### config.mk
export PLATFORM = ihp-sg13g2
export DESIGN_NAME = block_code_bit_packer
export DESIGN_NICKNAME = d
export VERILOG_FILES = /design/src/rtl/block_code_pkg.sv /design/src/rtl/bcp_out_reg.sv /design/src/rtl/block_code_bit_packer.sv
export SDC_FILE = /design/constraint.sdc
export NUM_CORES = 1
export LEC_CHECK = 0
export ABC_AREA = 1
export BUFFER_PORTS_ARGS = -buffer_cell sg13g2_buf_2
export CAP_MARGIN = 10
export CORE_ASPECT_RATIO = 1.2
export CORE_UTILIZATION = 36
export DETAILED_ROUTE_END_ITERATION = 10
export PLACE_DENSITY = 0.67
export SYNTH_ARGS = -nofsm -noshare
export SYNTH_HDL_FRONTEND = slang
export SYNTH_SLANG_ARGS = --single-unit
### constraint.sdc
create_clock -name clk -period 1.6 [get_ports clk]
set_input_delay 0.32 -clock clk [delete_from_list [all_inputs] [get_ports clk]]
set_output_delay 0.32 -clock clk [all_outputs]
set_load 0.005 [all_outputs]
### src/rtl/block_code_pkg.sv
// Shared definitions for the block-code bit packer: default word width, tuser
// width helper and the packer FSM state type.
package block_code_pkg;

  localparam int unsigned BCP_OUT_WIDTH_DEFAULT = 8;

  typedef enum logic {
    ACCUM = 1'b0,
    EMIT  = 1'b1
  } packer_state_t;

  // tuser carries a count of 1..OUT_WIDTH valid bits
  function automatic int unsigned tuser_w(input int unsigned out_width);
    return $clog2(out_width + 1);
  endfunction

endpackage

### src/rtl/bcp_out_reg.sv
// One-entry AXI4-Stream output register: load captures a new word, pop clears
// the entry unless a new word loads in the same cycle.
module bcp_out_reg #(
  parameter int unsigned DATA_W = 8,
  parameter int unsigned USER_W = 4
) (
  input  logic              clk,
  input  logic              rst_n,
  input  logic              load,
  input  logic              pop,
  input  logic [DATA_W-1:0] load_data,
  input  logic [USER_W-1:0] load_user,
  input  logic              load_last,
  output logic [DATA_W-1:0] tdata,
  output logic [USER_W-1:0] tuser,
  output logic              tlast,
  output logic              tvalid
);

  logic [DATA_W-1:0] tdata_q, tdata_d;
  logic [USER_W-1:0] tuser_q, tuser_d;
  logic              tlast_q, tlast_d;
  logic              tvalid_q, tvalid_d;

  always_comb begin
    tdata_d  = tdata_q;
    tuser_d  = tuser_q;
    tlast_d  = tlast_q;
    tvalid_d = tvalid_q;
    if (load) begin
      tdata_d  = load_data;
      tuser_d  = load_user;
      tlast_d  = load_last;
      tvalid_d = 1'b1;
    end else if (pop) begin
      tdata_d  = '0;
      tuser_d  = '0;
      tlast_d  = 1'b0;
      tvalid_d = 1'b0;
    end
  end

  always_ff @(posedge clk or negedge rst_n) begin
    if (!rst_n) begin
      tdata_q  <= '0;
      tuser_q  <= '0;
      tlast_q  <= 1'b0;
      tvalid_q <= 1'b0;
    end else begin
      tdata_q  <= tdata_d;
      tuser_q  <= tuser_d;
      tlast_q  <= tlast_d;
      tvalid_q <= tvalid_d;
    end
  end

  assign tdata  = tdata_q;
  assign tuser  = tuser_q;
  assign tlast  = tlast_q;
  assign tvalid = tvalid_q;

endmodule

### src/rtl/block_code_bit_packer.sv
// Packs a serial 1-bit AXI4-Stream into OUT_WIDTH-bit words, first bit in MSB.
// Optional frame length check enabled by defining BLOCK_CODE_PACKER_LEN_CHECK_EN.
module block_code_bit_packer
  import block_code_pkg::*;
#(
  parameter int unsigned OUT_WIDTH = BCP_OUT_WIDTH_DEFAULT,
  parameter int unsigned LEN_W     = 8
) (
  input  logic                               clk,
  input  logic                               s_axis_aresetn,
  input  logic [LEN_W-1:0]                   code_length,
  input  logic                               code_length_valid,
  input  logic                               s_axis_tdata,
  input  logic                               s_axis_tvalid,
  output logic                               s_axis_tready,
  input  logic                               s_axis_tlast,
  output logic [OUT_WIDTH-1:0]               m_axis_tdata,
  output logic [tuser_w(OUT_WIDTH)-1:0]      m_axis_tuser,
  output logic                               m_axis_tvalid,
  input  logic                               m_axis_tready,
  output logic                               m_axis_tlast,
  output logic                               len_err
);

  localparam int unsigned CNT_W   = $clog2(OUT_WIDTH);
  localparam int unsigned TUSER_W = tuser_w(OUT_WIDTH);

  packer_state_t         state_q, state_d;
  logic [OUT_WIDTH-2:0]  acc_q, acc_d;
  logic [CNT_W-1:0]      bit_cnt_q, bit_cnt_d;

  logic                  accept;
  logic                  word_done;
  logic                  out_pop;
  logic [OUT_WIDTH-1:0]  shifted;
  logic [OUT_WIDTH-1:0]  word_aligned;
  logic [TUSER_W-1:0]    word_user;

  assign s_axis_tready = (state_q == ACCUM) || m_axis_tready;
  assign accept        = s_axis_tvalid && s_axis_tready;
  assign word_done     = accept && ((bit_cnt_q == CNT_W'(OUT_WIDTH - 1)) || s_axis_tlast);
  assign out_pop       = m_axis_tvalid && m_axis_tready;

  // Only the newest bit_cnt+1 bits belong to this word; the left shift drops
  // stale history off the top and zero-fills the unused LSBs.
  assign shifted      = {acc_q, s_axis_tdata};
  assign word_aligned = shifted << (CNT_W'(OUT_WIDTH - 1) - bit_cnt_q);
  assign word_user    = TUSER_W'(bit_cnt_q) + TUSER_W'(1);

  always_comb begin
    acc_d     = acc_q;
    bit_cnt_d = bit_cnt_q;
    state_d   = state_q;
    if (accept) begin
      acc_d     = shifted[OUT_WIDTH-2:0];
      bit_cnt_d = word_done ? '0 : bit_cnt_q + CNT_W'(1);
    end
    if (word_done) begin
      state_d = EMIT;
    end else if (out_pop) begin
      state_d = ACCUM;
    end
  end

  always_ff @(posedge clk or negedge s_axis_aresetn) begin
    if (!s_axis_aresetn) begin
      state_q   <= ACCUM;
      acc_q     <= '0;
      bit_cnt_q <= '0;
    end else begin
      state_q   <= state_d;
      acc_q     <= acc_d;
      bit_cnt_q <= bit_cnt_d;
    end
  end

  bcp_out_reg #(
    .DATA_W (OUT_WIDTH),
    .USER_W (TUSER_W)
  ) u_out_reg (
    .clk       (clk),
    .rst_n     (s_axis_aresetn),
    .load      (word_done),
    .pop       (out_pop),
    .load_data (word_aligned),
    .load_user (word_user),
    .load_last (s_axis_tlast),
    .tdata     (m_axis_tdata),
    .tuser     (m_axis_tuser),
    .tlast     (m_axis_tlast),
    .tvalid    (m_axis_tvalid)
  );

`ifdef BLOCK_CODE_PACKER_LEN_CHECK_EN
  logic [LEN_W-1:0] code_len_q, code_len_d;
  logic [LEN_W-1:0] frame_len_q, frame_len_d;
  logic [LEN_W-1:0] frame_cnt_q, frame_cnt_d;
  logic             len_err_q, len_err_d;
  logic [LEN_W-1:0] cur_len;
  logic [LEN_W:0]   cnt_next;

  // The first beat of a frame snapshots code_len_q, so a mid-frame update of
  // code_length only applies from the following frame.
  assign cur_len  = (frame_cnt_q == '0) ? code_len_q : frame_len_q;
  assign cnt_next = {1'b0, frame_cnt_q} + {{LEN_W{1'b0}}, 1'b1};

  always_comb begin
    code_len_d  = code_length_valid ? code_length : code_len_q;
    frame_len_d = frame_len_q;
    frame_cnt_d = frame_cnt_q;
    len_err_d   = 1'b0;
    if (accept) begin
      frame_len_d = cur_len;
      if (s_axis_tlast) begin
        frame_cnt_d = '0;
        len_err_d   = (cnt_next != {1'b0, cur_len});
      end else begin
        if (frame_cnt_q != '1) begin
          frame_cnt_d = cnt_next[LEN_W-1:0];
        end
        len_err_d = (cnt_next == {1'b0, cur_len});
      end
    end
  end

  always_ff @(posedge clk or negedge s_axis_aresetn) begin
    if (!s_axis_aresetn) begin
      code_len_q  <= '0;
      frame_len_q <= '0;
      frame_cnt_q <= '0;
      len_err_q   <= 1'b0;
    end else begin
      code_len_q  <= code_len_d;
      frame_len_q <= frame_len_d;
      frame_cnt_q <= frame_cnt_d;
      len_err_q   <= len_err_d;
    end
  end

  assign len_err = len_err_q;
`else
  logic unused_len_inputs;
  assign unused_len_inputs = ^{code_length, code_length_valid};
  assign len_err           = 1'b0;
`endif

endmodule

==> summary.md, run 1 <==
| Metric | Value |
|---|---|
| Avg Vias per Cell | 5.58 |
| Maxcap violations | 0 |
| Row cnt | 22 |
| Area growth syn-to-layout | 11.3% |
| CTS Hold Bufs | 0 |
| Syn Area/Cell | 15.2 sq um |
| Final setup fails | 0 |
| Leak pwr | 227 nW |
| Pins over their fanout limit | 0 |
| Routed WL | 3.69 mm |
| CTS Buf Count | 5 |
| Die Y | 122 um |
| Status | completed |
| First-pass GRT wire length | 6.12 mm |
| CP Launch Type | flip-flop |
| Root buffer cell | buf_4 |
| Pwr Density | 574 nW/um^2 |
| Yosys top cell area share | 51.2% |
| Critical path data required time | 1.67 ns |
| Metal2 wire length | 2.25 mm |
| Later-pin clock latency in the skew report | 0.19 ns |
| Unrepaired setup endpoints after global routing | false |
| GR Util All Layers | 4.23% |
| Core area | 6030 sq um |
| Tapcells | 0 |
| Post-synthesis sequential area ratio | 51.2% |
| # diodes | 0 |
| Synth Register Bits | 24 |
| R2R depth | 6 |
| Delay-heaviest family, CP | compound AO/OA/AOI/OAI gates |
| Global route overflow | 0 |
| Mapped Cells | 151 |
| Initial antenna violation count | 0 |
| HPWL Detailed | 3.02 mm |
| H-tree Lvls | 2 |
| Maximum buffer depth of the clock tree | 2 |
| Total number of vias | 1,004 |
| WP data arrival | 1.18 ns |
| Metal4 wire length | 107 um |
| Crit share post-route | 69.1% |
| WL/cell | 20.5 um |
| Reg-to-Reg End | u_out_reg.tlast |
| Post-CTS Resized | 0 |
| Num Clock Sinks | 24 |
| Achievable Freq | 0.904 GHz |
| Worst Slack Setup Final | 0.494 ns |
| Mapped Area | 2300 sq um |
| Synth warnings | 1 |
| Vias in the first global route | 1,041 |
| # nets final | 197 |
| Worst path slowest cell | dfrbpq_1 |
| Final Util | 42.4% |
| CTS clk-pin slew, worst paths | 0.04 ns |
| Setup_tns | 0 ns |
| Initial core utilization | 38.1% |
| Pre-antenna DRT Iters | 4 |
| CP max stage delay | 0.24 ns |
| Share of layout cells above drive strength 1 | 27.8% |
| Largest net degree at the start of global routing | 9 |
| Count of cell types in the netlist | 22 |
| R2r setup slk | 0.49 ns |
| R2R Path Start | bit_cnt_q[1] |
| Worst slack, placed | 0.305 ns |
| Worst setup EP type | flip-flop |
| Top cells by area, synth | dfrbpq_1 51%, nand2_1 13%, nand2_2 10% |
| Hold crit path type | reg2reg |
| Max FO, Critical Path | 8 |
| Hold Crit Depth | 2 |
| Clk_skew | 0.00391 ns |
| Die Wd | 108 um |
| Routability Congestion | 0.436 |
| Largest area contributor in the netlist | dfrbpq_1 |
| Hold Path Origin | u_out_reg.tdata[3] |
| I/O pin count | 31 |
| Final hold violations | 0 |
| Fin crit period | 1.11 ns |
| Slew @ Worst Pin | 0.210 ns |
| Post-DRT Antenna Nets | 0 |
| Length of routed Metal3 wiring | 1.33 mm |
| Slew Viols, Final | 0 |
| Mapped Nets | 166 |
| DRT iter0 DRCs | 95 |
| Worst hold endpoint | u_out_reg.tdata[3] |
| CTS tree | built |
| Drt drc | 0 |
| Crit-path most repeated cell | a21oi_2 |
| PortBufs | 20 |
| Final hold slack | 0.287 ns |
| Max rail drop VDD | 2.81 mV |
| Die Area | 13,200 sq um |
| Setup bufs post-CTS | 0 |
| Overall Power | 1.47 mW |
| Critical path class | reg2reg |
| Worst path buffer plus inverter count | 1 |
| Max-Slew Margin vs Limit | 91.6% |
| Crit-path cells | nand3_1 -> a21oi_2 -> a21oi_2 -> buf_2 -> nand2_1 -> nand2b_1 |
| Primary FF master, synth | dfrbpq_1 |
[cell usage in the layout (no fill, tap or decap), types with 5 or more instances in the layout]
cell type and n:
nand2_1 40, o21ai_1 11, buf_2 21, nand2_2 21, dfrbpq_1 24, nor2_1 5
inv_1 11, nand3_1 16, buf_1 9, buf_4 5
[metal layers]
metal	vias up	part of all wire (%)	global-route usage, %
Metal1	562	-	-
Metal2	427	61	11.9
Metal3	15	36	5.57
Metal4	0	2.9	0
Metal5	-	0	0
[worst min-delay path: stages (launching register included)]
cell	delay, ns
dfrbpq_1	0.18
nand2_2	0.04
nand2_2	0.03
[cells by family (layout without fill, tap and decap cells)]
logic type / count (synthesis) / after routing / synth area share (%)
AND/OR/NAND/NOR: 89 / 89 / 33.6
flip-flops: 24 / 24 / 51.2
AO/OA/AOI/OAI: 17 / 17 / 7.19
buffers and inverters: 17 / 46 / 5.61
XOR/XNOR: 2 / 2 / 1.26
other: 1 / 1 / 0.316
multiplexers: 1 / 1 / 0.791
[how the worst max path moves through the flow]
stage | end | slack, ns | cells past startpoint | from
global route | u_out_reg.tlast | 0.39 | 6 | bit_cnt_q[1]
global placement | u_out_reg.tlast | 0.36 | 8 | m_axis_tready
detailed placement | u_out_reg.tlast | 0.30 | 8 | m_axis_tready
floorplan | u_out_reg.tdata[1] | 0.59 | 7 | m_axis_tready
finish | u_out_reg.tlast | 0.49 | 6 | bit_cnt_q[1]
CTS | u_out_reg.tlast | 0.48 | 6 | bit_cnt_q[1]
[power by group]
| part | internal [mW] | switching [mW] |
|---|---|---|
| combinational | 0.106 | 0.150 |
| clock | 0.115 | 0.115 |
| sequential | 0.936 | 0.0438 |
| total | 1.16 | 0.309 |
[final cells by class]
class,instances,area [sq um]
clock buffers,5,72.6
tie cells,1,7.26
flip-flops and latches,24,1180
repair buffers,30,256
inverters,11,59.9
multi-input cells,109,983
fillers,385,3470
[cells in the mapped netlist (2+ instances only)]
cell type / n
o21ai_1: 11
nor2_1: 5
a21oi_1: 4
nand2_2: 21
nand2_1: 40
inv_1: 11
a21oi_2: 2
nor2b_1: 3
buf_1: 3
nand3_1: 16
dfrbpq_1: 24
[flip-flops by register name, summed over array words and instances, names as in the netlist]
register	cells
u_out_reg.tuser	4
state_q	1
u_out_reg.tlast	1
u_out_reg.tdata	8
acc_q	7
bit_cnt_q	3
[per-stage QoR]
stage               instance area [sq um]  instances
finish                               2550        180
global route                         2550        180
CTS                                  2550        180
detailed placement                   2480        175
global placement                     2480        175
floorplan                            2300        151
No activity file was read; power rests on OpenSTA's default activity.
==> run 2: changes to the inputs <==
--- a/config.mk
+++ b/config.mk
@@ -5,13 +5,13 @@
 export SDC_FILE = /design/constraint.sdc
 export NUM_CORES = 1
 export LEC_CHECK = 0
-export ABC_AREA = 1
+export ABC_AREA = 0
 export BUFFER_PORTS_ARGS = -buffer_cell sg13g2_buf_2
 export CAP_MARGIN = 10
 export CORE_ASPECT_RATIO = 1.2
 export CORE_UTILIZATION = 36
 export DETAILED_ROUTE_END_ITERATION = 10
-export PLACE_DENSITY = 0.67
+export PLACE_DENSITY = 0.69
 export SYNTH_ARGS = -nofsm -noshare
 export SYNTH_HDL_FRONTEND = slang
 export SYNTH_SLANG_ARGS = --single-unit
==> constraint.sdc (replaced) <==
create_clock -name clk -period 0.9 [get_ports clk]
set_input_delay 0.18 -clock clk [delete_from_list [all_inputs] [get_ports clk]]
set_output_delay 0.18 -clock clk [all_outputs]
set_load 0.005 [all_outputs]
==> run 2 against run 1 <==
The run now ends with negative setup slack unresolved. Via count down 2.4%. Sequential cell count unchanged. Critical endpoint is now u_out_reg.tdata[5]. Utilization up 0.98 points. Critical path type unchanged. Hold slack worse by 0.11 ns. Highest routed layer unchanged. Clock skew down 0.0027 ns. Final cell count down 12%. Global-route usage up 0.19 points. Largest power group unchanged.
==> summary.md, run 2 <==
| Metric | Value |
|---|---|
| Status | finished, violations left (was completed) |
| Failing checks | negative setup slack |
| GR Util All Layers | 4.42% (was 4.23%) |
| Vias in the first global route | 1,063 (was 1,041) |
| Setup_tns | -0.0728 ns (was 0 ns) |
| Global route overflow | 0 (unchanged) |
| CTS Buf Count | 5 (unchanged) |
| Synth warnings | 1 (unchanged) |
| Hold crit path type | in2async (was reg2reg) |
| PortBufs | 20 (unchanged) |
| Num Clock Sinks | 24 (unchanged) |
| Register area | 1180 sq um (about the same) |
| Filler Cells Inserted | 402 (was 385) |
| Die Area | 13,500 sq um (was 13,200 sq um) |
| Core area | 6380 sq um (was 6030 sq um) |
| Initial antenna violation count | 0 (unchanged) |
| Yosys top cell area share | 49.9% (was 51.2%) |
| Crit path launch | bit_cnt_q[1] (unchanged) |
| Total number of vias | 980 (was 1,004) |
| WL/cell | 25.5 um (was 20.5 um) |
| Achievable Freq | 1.08 GHz (was 0.904 GHz) |
| Maxcap violations | 0 (unchanged) |
| Drt drc | 0 (unchanged) |
| Synth Register Bits | 24 (unchanged) |
| Unrepaired setup endpoints after global routing | true (was false) |
| R2R depth | 5 (was 6) |
| DRT iter0 DRCs | 36 (was 95) |
| Crit share post-route | 103% (was 69.1%) |
| Largest area contributor in the netlist | dfrbpq_1 (unchanged) |
| Most numerous cell in the Yosys netlist | dfrbpq_1 (was nand2_1) |
| Row cnt | 23 (was 22) |
| Worst path slowest cell | dfrbpq_2 (was dfrbpq_1) |
| Pwr Density | 1050 nW/um^2 (was 574 nW/um^2) |
| Post-synthesis sequential area ratio | 49.9% (was 51.2%) |
| Final hold slack | 0.172 ns (was 0.287 ns) |
| Pins over their fanout limit | 0 (unchanged) |
| Critical path class | reg2reg (unchanged) |
| Mapped Area | 2360 sq um (was 2300 sq um) |
| CP Launch Type | flip-flop (unchanged) |
| Tapcells | 0 (unchanged) |
| Count of cell types in the netlist | 30 (was 22) |
| WP data arrival | 1.01 ns (was 1.18 ns) |
| First-pass GRT wire length | 6.57 mm (was 6.12 mm) |
| Top cells by area, synth | dfrbpq_1 50%, mux4_1 8.1%, a21o_1 7.6% (was dfrbpq_1 51%, nand2_1 13%, nand2_2 10%) |
| Slew Viols, Final | 0 (unchanged) |
| Leak pwr | 239 nW (was 227 nW) |
| Die Wd | 109 um (was 108 um) |
| Max rail drop VDD | 6.01 mV (was 2.81 mV) |
| CTS clk-pin slew, worst paths | 0.04 ns (about the same) |
| Area growth syn-to-layout | 17.6% (was 11.3%) |
| Area of the multi-input gates | 994 sq um (was 983 sq um) |
| Worst Slack Setup Final | -0.0297 ns (was 0.494 ns) |
| Max reg flops | 8 (unchanged) |
| Mapped Cells | 112 (was 151) |
| # nets final | 176 (was 197) |
| Most frequent cells in the layout | 29 x buf_2, 21 x dfrbpq_1, 17 x buf_1 (was 40 x nand2_1, 24 x dfrbpq_1, 21 x nand2_2, 21 x buf_2, 16 x nand3_1) |
| Final setup fails | 7 (was 0) |
| Later-pin clock latency in the skew report | 0.19 ns (about the same) |
| Pre-antenna DRT Iters | 4 (unchanged) |
| Fin crit period | 0.930 ns (was 1.11 ns) |
| Maximum buffer depth of the clock tree | 2 (unchanged) |
| Post-DRT Antenna Nets | 0 (unchanged) |
| Routed WL | 4.05 mm (was 3.69 mm) |
| Worst setup EP type | flip-flop (unchanged) |
| HPWL Detailed | 3.24 mm (was 3.02 mm) |
| Worst slack, placed | -0.0438 ns (was 0.305 ns) |
| Mapped Nets | 127 (was 166) |
| Largest net degree at the start of global routing | 9 (unchanged) |
| Die Y | 124 um (was 122 um) |
| Initial core utilization | 36.9% (was 38.1%) |
| Commonest non-fill, non-tap cell in the layout | buf_2 (was nand2_1) |
| Routability Congestion | 0.471 (was 0.436) |
| Final hold violations | 0 (unchanged) |
| Share of layout cells above drive strength 1 | 28.3% (was 27.8%) |
| Avg Vias per Cell | 6.16 (was 5.58) |
| Slew @ Worst Pin | 0.241 ns (was 0.210 ns) |
| Max-Slew Margin vs Limit | 90.4% (was 91.6%) |
| H-tree Lvls | 2 (unchanged) |
| Synth top cells by count | 24 x dfrbpq_1, 14 x a21o_1, 9 x mux2_1, 8 x nand2_1, 6 x nor2_1 (was 40 x nand2_1, 24 x dfrbpq_1, 21 x nand2_2, 16 x nand3_1) |
| Root buffer cell | buf_4 (unchanged) |
| # diodes | 0 (unchanged) |
| CP max stage delay | 0.21 ns (was 0.24 ns) |
| Placed Cells incl. Taps | 152 (was 175) |
| Primary FF master, synth | dfrbpq_1 (unchanged) |
| Crit-path cells | buf_8 -> mux4_1 -> nand2_1 -> a221oi_1 -> a21o_1 (was nand3_1 -> a21oi_2 -> a21oi_2 -> buf_2 -> nand2_1 -> nand2b_1) |
| Syn Area/Cell | 21.0 sq um (was 15.2 sq um) |
| I/O pin count | 31 (unchanged) |
| Max FO, Critical Path | 8 (unchanged) |
| R2R Path Start | bit_cnt_q[1] (unchanged) |
| Clk_skew | 0.00119 ns (was 0.00391 ns) |
| Post-Layout Cell Count | 159 (was 180) |
| CTS tree | built (unchanged) |
| Critical path data required time | 0.98 ns (was 1.67 ns) |
run 2: cell types whose count changed after synthesis, moves of 5 or more:
cell	before	now
o21ai_1	11	4
mux2_1	1	9
a21o_1	0	14
inv_1	11	2
mux4_1	0	5
nand3_1	16	4
nand2_1	40	8
nand2_2	21	0
run 2: area by class of cell:
cell class	count	share of cell area [%]
flip-flops and latches	24	42.7
multi-input cells	75	35.9
clock buffers	5	2.62
tie cells	1	0.262
inverters	3	0.655
repair buffers	51	17.9
run 2: worst max-delay path: cells and delay by family (launching register included):
family,cells,cell delay [ns]
AND/OR/NAND/NOR,1,0.06
AO/OA/AOI/OAI,2,0.25
multiplexers,1,0.21
buffers and inverters,1,0.09
flip-flops,1,0.21
run 2: cells by family after synthesis:
group,after synthesis,share of synthesized area [%]
buf+inv,12,8.01
flops,24,49.9
simple gates,35,13.5
other cells,1,0.308
mux,14,15.0
compound gates,25,12.6
xor+xnor,1,0.616
run 2: final timing paths:
| kind | end | slack (ns) |
|---|---|---|
| setup / recovery | u_out_reg.tdata[5] | -0.03 |
| hold / removal | u_out_reg.tdata[4] | 0.17 |
| setup reg to reg | u_out_reg.tdata[5] | -0.03 |
| hold reg to reg | u_out_reg.tdata[6] | 0.31 |
| max in group asynchronous | u_out_reg.tdata[1] | 0.42 |
| min in group clk | acc_q[0] | 0.22 |
run 2: repair_timing:
| item | 4_1_cts | 5_1_grt |
|---|---|---|
| pin swaps | 14 | 8 |
| setup endpoints to repair | 13 | 16 |
| hold endpoints to repair | 0 | 0 |
| gates resized for setup | 4 | 4 |
| hold buffers | 0 | 0 |
| setup buffers | 0 | 2 |
run 2: per-layer routing:
metal | GRT usage (%) | share of wire, % | routed length, um | vias to the layer above
Metal1 | - | - | - | 524
Metal2 | 12.2 | 58 | 2330 | 447
Metal3 | 6.29 | 41 | 1660 | 9
Metal4 | 0 | 1.5 | 61 | 0
Metal5 | 0 | 0 | 0 | -
run 2: through the flow:
step / cell area [sq um] / utilization (%) / total power, mW
2_1_floorplan: 2360 / - / 2.28
3_3_place_gp: 2650 / 41.4 / 2.45
3_5_place_dp: 2650 / 41.4 / 2.49
4_1_cts: 2750 / 43.0 / 2.93
5_1_grt: 2770 / 43.4 / 3.04
6_report: 2770 / 43.4 / 2.92
run 2: report_power, final:
part / internal [mW] / total [mW] / switching, mW
clock network: 0.205 / 0.424 / 0.219
registers: 1.73 / 1.86 / 0.124
logic: 0.393 / 0.638 / 0.245
==> run 3: changes to the inputs <==
--- a/config.mk
+++ b/config.mk
@@ -11,7 +11,7 @@
 export CORE_ASPECT_RATIO = 1.2
 export CORE_UTILIZATION = 36
 export DETAILED_ROUTE_END_ITERATION = 10
-export PLACE_DENSITY = 0.69
+export PLACE_DENSITY_LB_ADDON = 0.3
 export SYNTH_ARGS = -nofsm -noshare
 export SYNTH_HDL_FRONTEND = slang
 export SYNTH_SLANG_ARGS = --single-unit
==> run 3 against run 2 <==
The run still ends with negative setup slack unresolved. Final cell count up 7.5%. Global-route usage up 0.49 points. Cell area up 2.7%. Combinational power up 4.4%. Register-to-register slack worse by 0.04 ns. Sequential share of layout area down 1.1 points. Clock power down 3%. Clock skew up 0.0011 ns. Critical endpoint is now u_out_reg.tdata[7].
==> summary.md, run 3 (synthesis gave the netlist of run 2 again) <==
| Metric | Value |
|---|---|
| Filler Cells Inserted | 401 (was 402) |
| PortBufs | 20 (unchanged) |
| Die Y | 124 um (unchanged) |
| Max reg flops | 8 (unchanged) |
| WL/cell | 26.3 um (was 25.5 um) |
| Tapcells | 0 (unchanged) |
| CTS Hold Bufs | 0 (unchanged) |
| Post-route cell area | 2840 sq um (was 2770 sq um) |
| Initial antenna violation count | 0 (unchanged) |
| Delay-heaviest family, CP | compound AO/OA/AOI/OAI gates (unchanged) |
| CP Launch Type | flip-flop (unchanged) |
| I/O pin count | 31 (unchanged) |
| Max-Slew Margin vs Limit | 93.1% (was 90.4%) |
| Global route overflow | 0 (unchanged) |
| CTS tree | built (unchanged) |
| Routed WL | 4.50 mm (was 4.05 mm) |
| Initial core utilization | 36.9% (unchanged) |
| Share of layout cells above drive strength 1 | 28.1% (was 28.3%) |
| # nets final | 188 (was 176) |
| Pre-antenna DRT Iters | 4 (unchanged) |
| # diodes | 0 (unchanged) |
| Overall Power | 2.93 mW (was 2.92 mW) |
| First-pass GRT wire length | 7.18 mm (was 6.57 mm) |
| Most frequent cells in the layout | 30 x buf_1, 29 x buf_2, 21 x dfrbpq_1 (was 29 x buf_2, 21 x dfrbpq_1, 17 x buf_1) |
| Post-DRT Antenna Nets | 0 (unchanged) |
| Final hold slack | 0.231 ns (was 0.172 ns) |
| Pwr Density | 1030 nW/um^2 (was 1050 nW/um^2) |
| Metal4 wire length | 136 um (was 61 um) |
| Commonest non-fill, non-tap cell in the layout | buf_1 (was buf_2) |
| Worst Slack Setup Final | -0.0681 ns (was -0.0297 ns) |
| Clk_skew | 0.00232 ns (was 0.00119 ns) |
| CP max stage delay | 0.23 ns (was 0.21 ns) |
| Cell Int Power | 2.34 mW (was 2.33 mW) |
| Critical path class | reg2reg (unchanged) |
| H-tree Lvls | 2 (unchanged) |
| Vias in the first global route | 1,100 (was 1,063) |
| Metal2 wire length | 2.62 mm (was 2.33 mm) |
| Avg Vias per Cell | 6.04 (was 6.16) |
| Maximum buffer depth of the clock tree | 2 (unchanged) |
| Largest net degree at the start of global routing | 9 (unchanged) |
| Fin crit period | 0.968 ns (was 0.930 ns) |
| Worst path buffer plus inverter count | 1 (unchanged) |
| R2R Path Start | bit_cnt_q[1] (unchanged) |
| Root buffer cell | buf_4 (unchanged) |
| P_sw | 590 uW (was 588 uW) |
| Max FO, Critical Path | 7 (was 8) |
| Placed Instance Area | 2700 sq um (was 2650 sq um) |
| Hold crit path type | in2async (unchanged) |
| Row cnt | 23 (unchanged) |
| Die Wd | 109 um (unchanged) |
| Leak pwr | 233 nW (was 239 nW) |
| Slew @ Worst Pin | 0.172 ns (was 0.241 ns) |
| Area growth syn-to-layout | 20.7% (was 17.6%) |
| Status | finished, violations left (unchanged) |
| CTS clk-pin slew, worst paths | 0.04 ns (about the same) |
| Routability Congestion | 0.478 (was 0.471) |
| Worst setup EP type | flip-flop (unchanged) |
| DRT iter0 DRCs | 60 (was 36) |
| CTS Buf Count | 5 (unchanged) |
| Final hold violations | 0 (unchanged) |
| WP data arrival | 1.04 ns (was 1.01 ns) |
| Final Util | 44.5% (was 43.4%) |
| Num Clock Sinks | 24 (unchanged) |
| Crit path launch | bit_cnt_q[1] (unchanged) |
| Die Area | 13,500 sq um (unchanged) |
| Later-pin clock latency in the skew report | 0.19 ns (about the same) |
| Crit share post-route | 108% (was 103%) |
| Pins over their fanout limit | 0 (unchanged) |
| Core area | 6380 sq um (unchanged) |
| Critical path data required time | 0.98 ns (about the same) |
| Slew Viols, Final | 0 (unchanged) |
| Total number of vias | 1,032 (was 980) |
| Maxcap violations | 0 (unchanged) |
| Length of routed Metal3 wiring | 1.74 mm (was 1.66 mm) |
| Net Sw Frac | 20.1% (was 20.2%) |
| Failing checks | negative setup slack (unchanged) |
| Crit-path cells | buf_8 -> mux4_1 -> nand2_1 -> a221oi_1 -> a21o_1 (unchanged) |
| Unrepaired setup endpoints after global routing | true (unchanged) |
| Achievable Freq | 1.03 GHz (was 1.08 GHz) |
| Comb power frac | 22.7% (was 21.9%) |
| GR Util All Layers | 4.90% (was 4.42%) |
| Worst path slowest cell | mux4_1 (was dfrbpq_2) |
| Power share of the clock group | 14.1% (was 14.5%) |
| HPWL Detailed | 3.54 mm (was 3.24 mm) |
| Drt drc | 0 (unchanged) |
| Final setup fails | 12 (was 7) |
| Max rail drop VDD | 10.1 mV (was 6.01 mV) |
| Worst slack, placed | -0.0723 ns (was -0.0438 ns) |
| Flop pwr share | 63.2% (was 63.6%) |
## run 3: cell count changes in the layout (fill, tap and decap cells not counted), sizes merged
cell | before | now
buf | 56 | 68
## run 3: path summary, 6_finish.rpt
kind | end | depth (start not counted) | slack [ns]
min in group clk | u_out_reg.tdata[6] | 4 | 0.30
min | u_out_reg.tlast | 1 | 0.23
min reg2reg | u_out_reg.tdata[6] | 1 | 0.31
max in group asynchronous | u_out_reg.tuser[1] | 2 | 0.47
max | u_out_reg.tdata[7] | 5 | -0.07
max reg2reg | u_out_reg.tdata[7] | 5 | -0.07
## run 3: power groups by stage
stage / registers, mW / clock network (mW) / logic [mW]
after floorplan: 1.83 / 0 / 0.452
after global placement: 1.86 / 0 / 0.615
final: 1.85 / 0.412 / 0.666
after global routing: 1.88 / 0.454 / 0.730
after detailed placement: 1.87 / 0 / 0.635
after CTS: 1.86 / 0.425 / 0.656
## run 3: routing by layer
metal	GRT usage, %	vias to the layer above	part of all wire (%)
Metal5	0	-	0
Metal3	6.55	25	39
Metal4	0.179	0	3.0
Metal1	-	551	-
Metal2	14.0	456	58
## run 3: cell type report
cell class	count	area (sq um)	area share, %
Clock buffer	5	72.6	2.55
Tie cell	1	7.26	0.255
Sequential cell	24	1180	41.5
Inverter	3	18.1	0.638
Multi-Input combinational cell	75	1010	35.4
Timing Repair Buffer	63	557	19.6
## run 3: per-stage QoR
stage	setup TNS, ns	std cells
final	-0.461	171
after floorplan	-0.000835	112
after CTS	-0.256	170
after global routing	-1.28	171
after global placement	-0.579	162
after detailed placement	-0.786	162
## run 3: repair_timing
| item | 4_1_cts | 5_1_grt |
|---|---|---|
| endpoints found under the setup margin | 13 | 21 |
| resized for setup | 6 | 6 |
| setup buffers | 3 | 1 |
| pin swaps | 15 | 4 |
| hold endpoints to repair | 0 | 0 |
## run 3: worst register-to-register path, stage delays in order (launching register included)
cell and delay [ns]:
dfrbpq_2 0.20, buf_8 0.09, mux4_1 0.23, nand2_1 0.06
a221oi_1 0.16, a21o_1 0.11
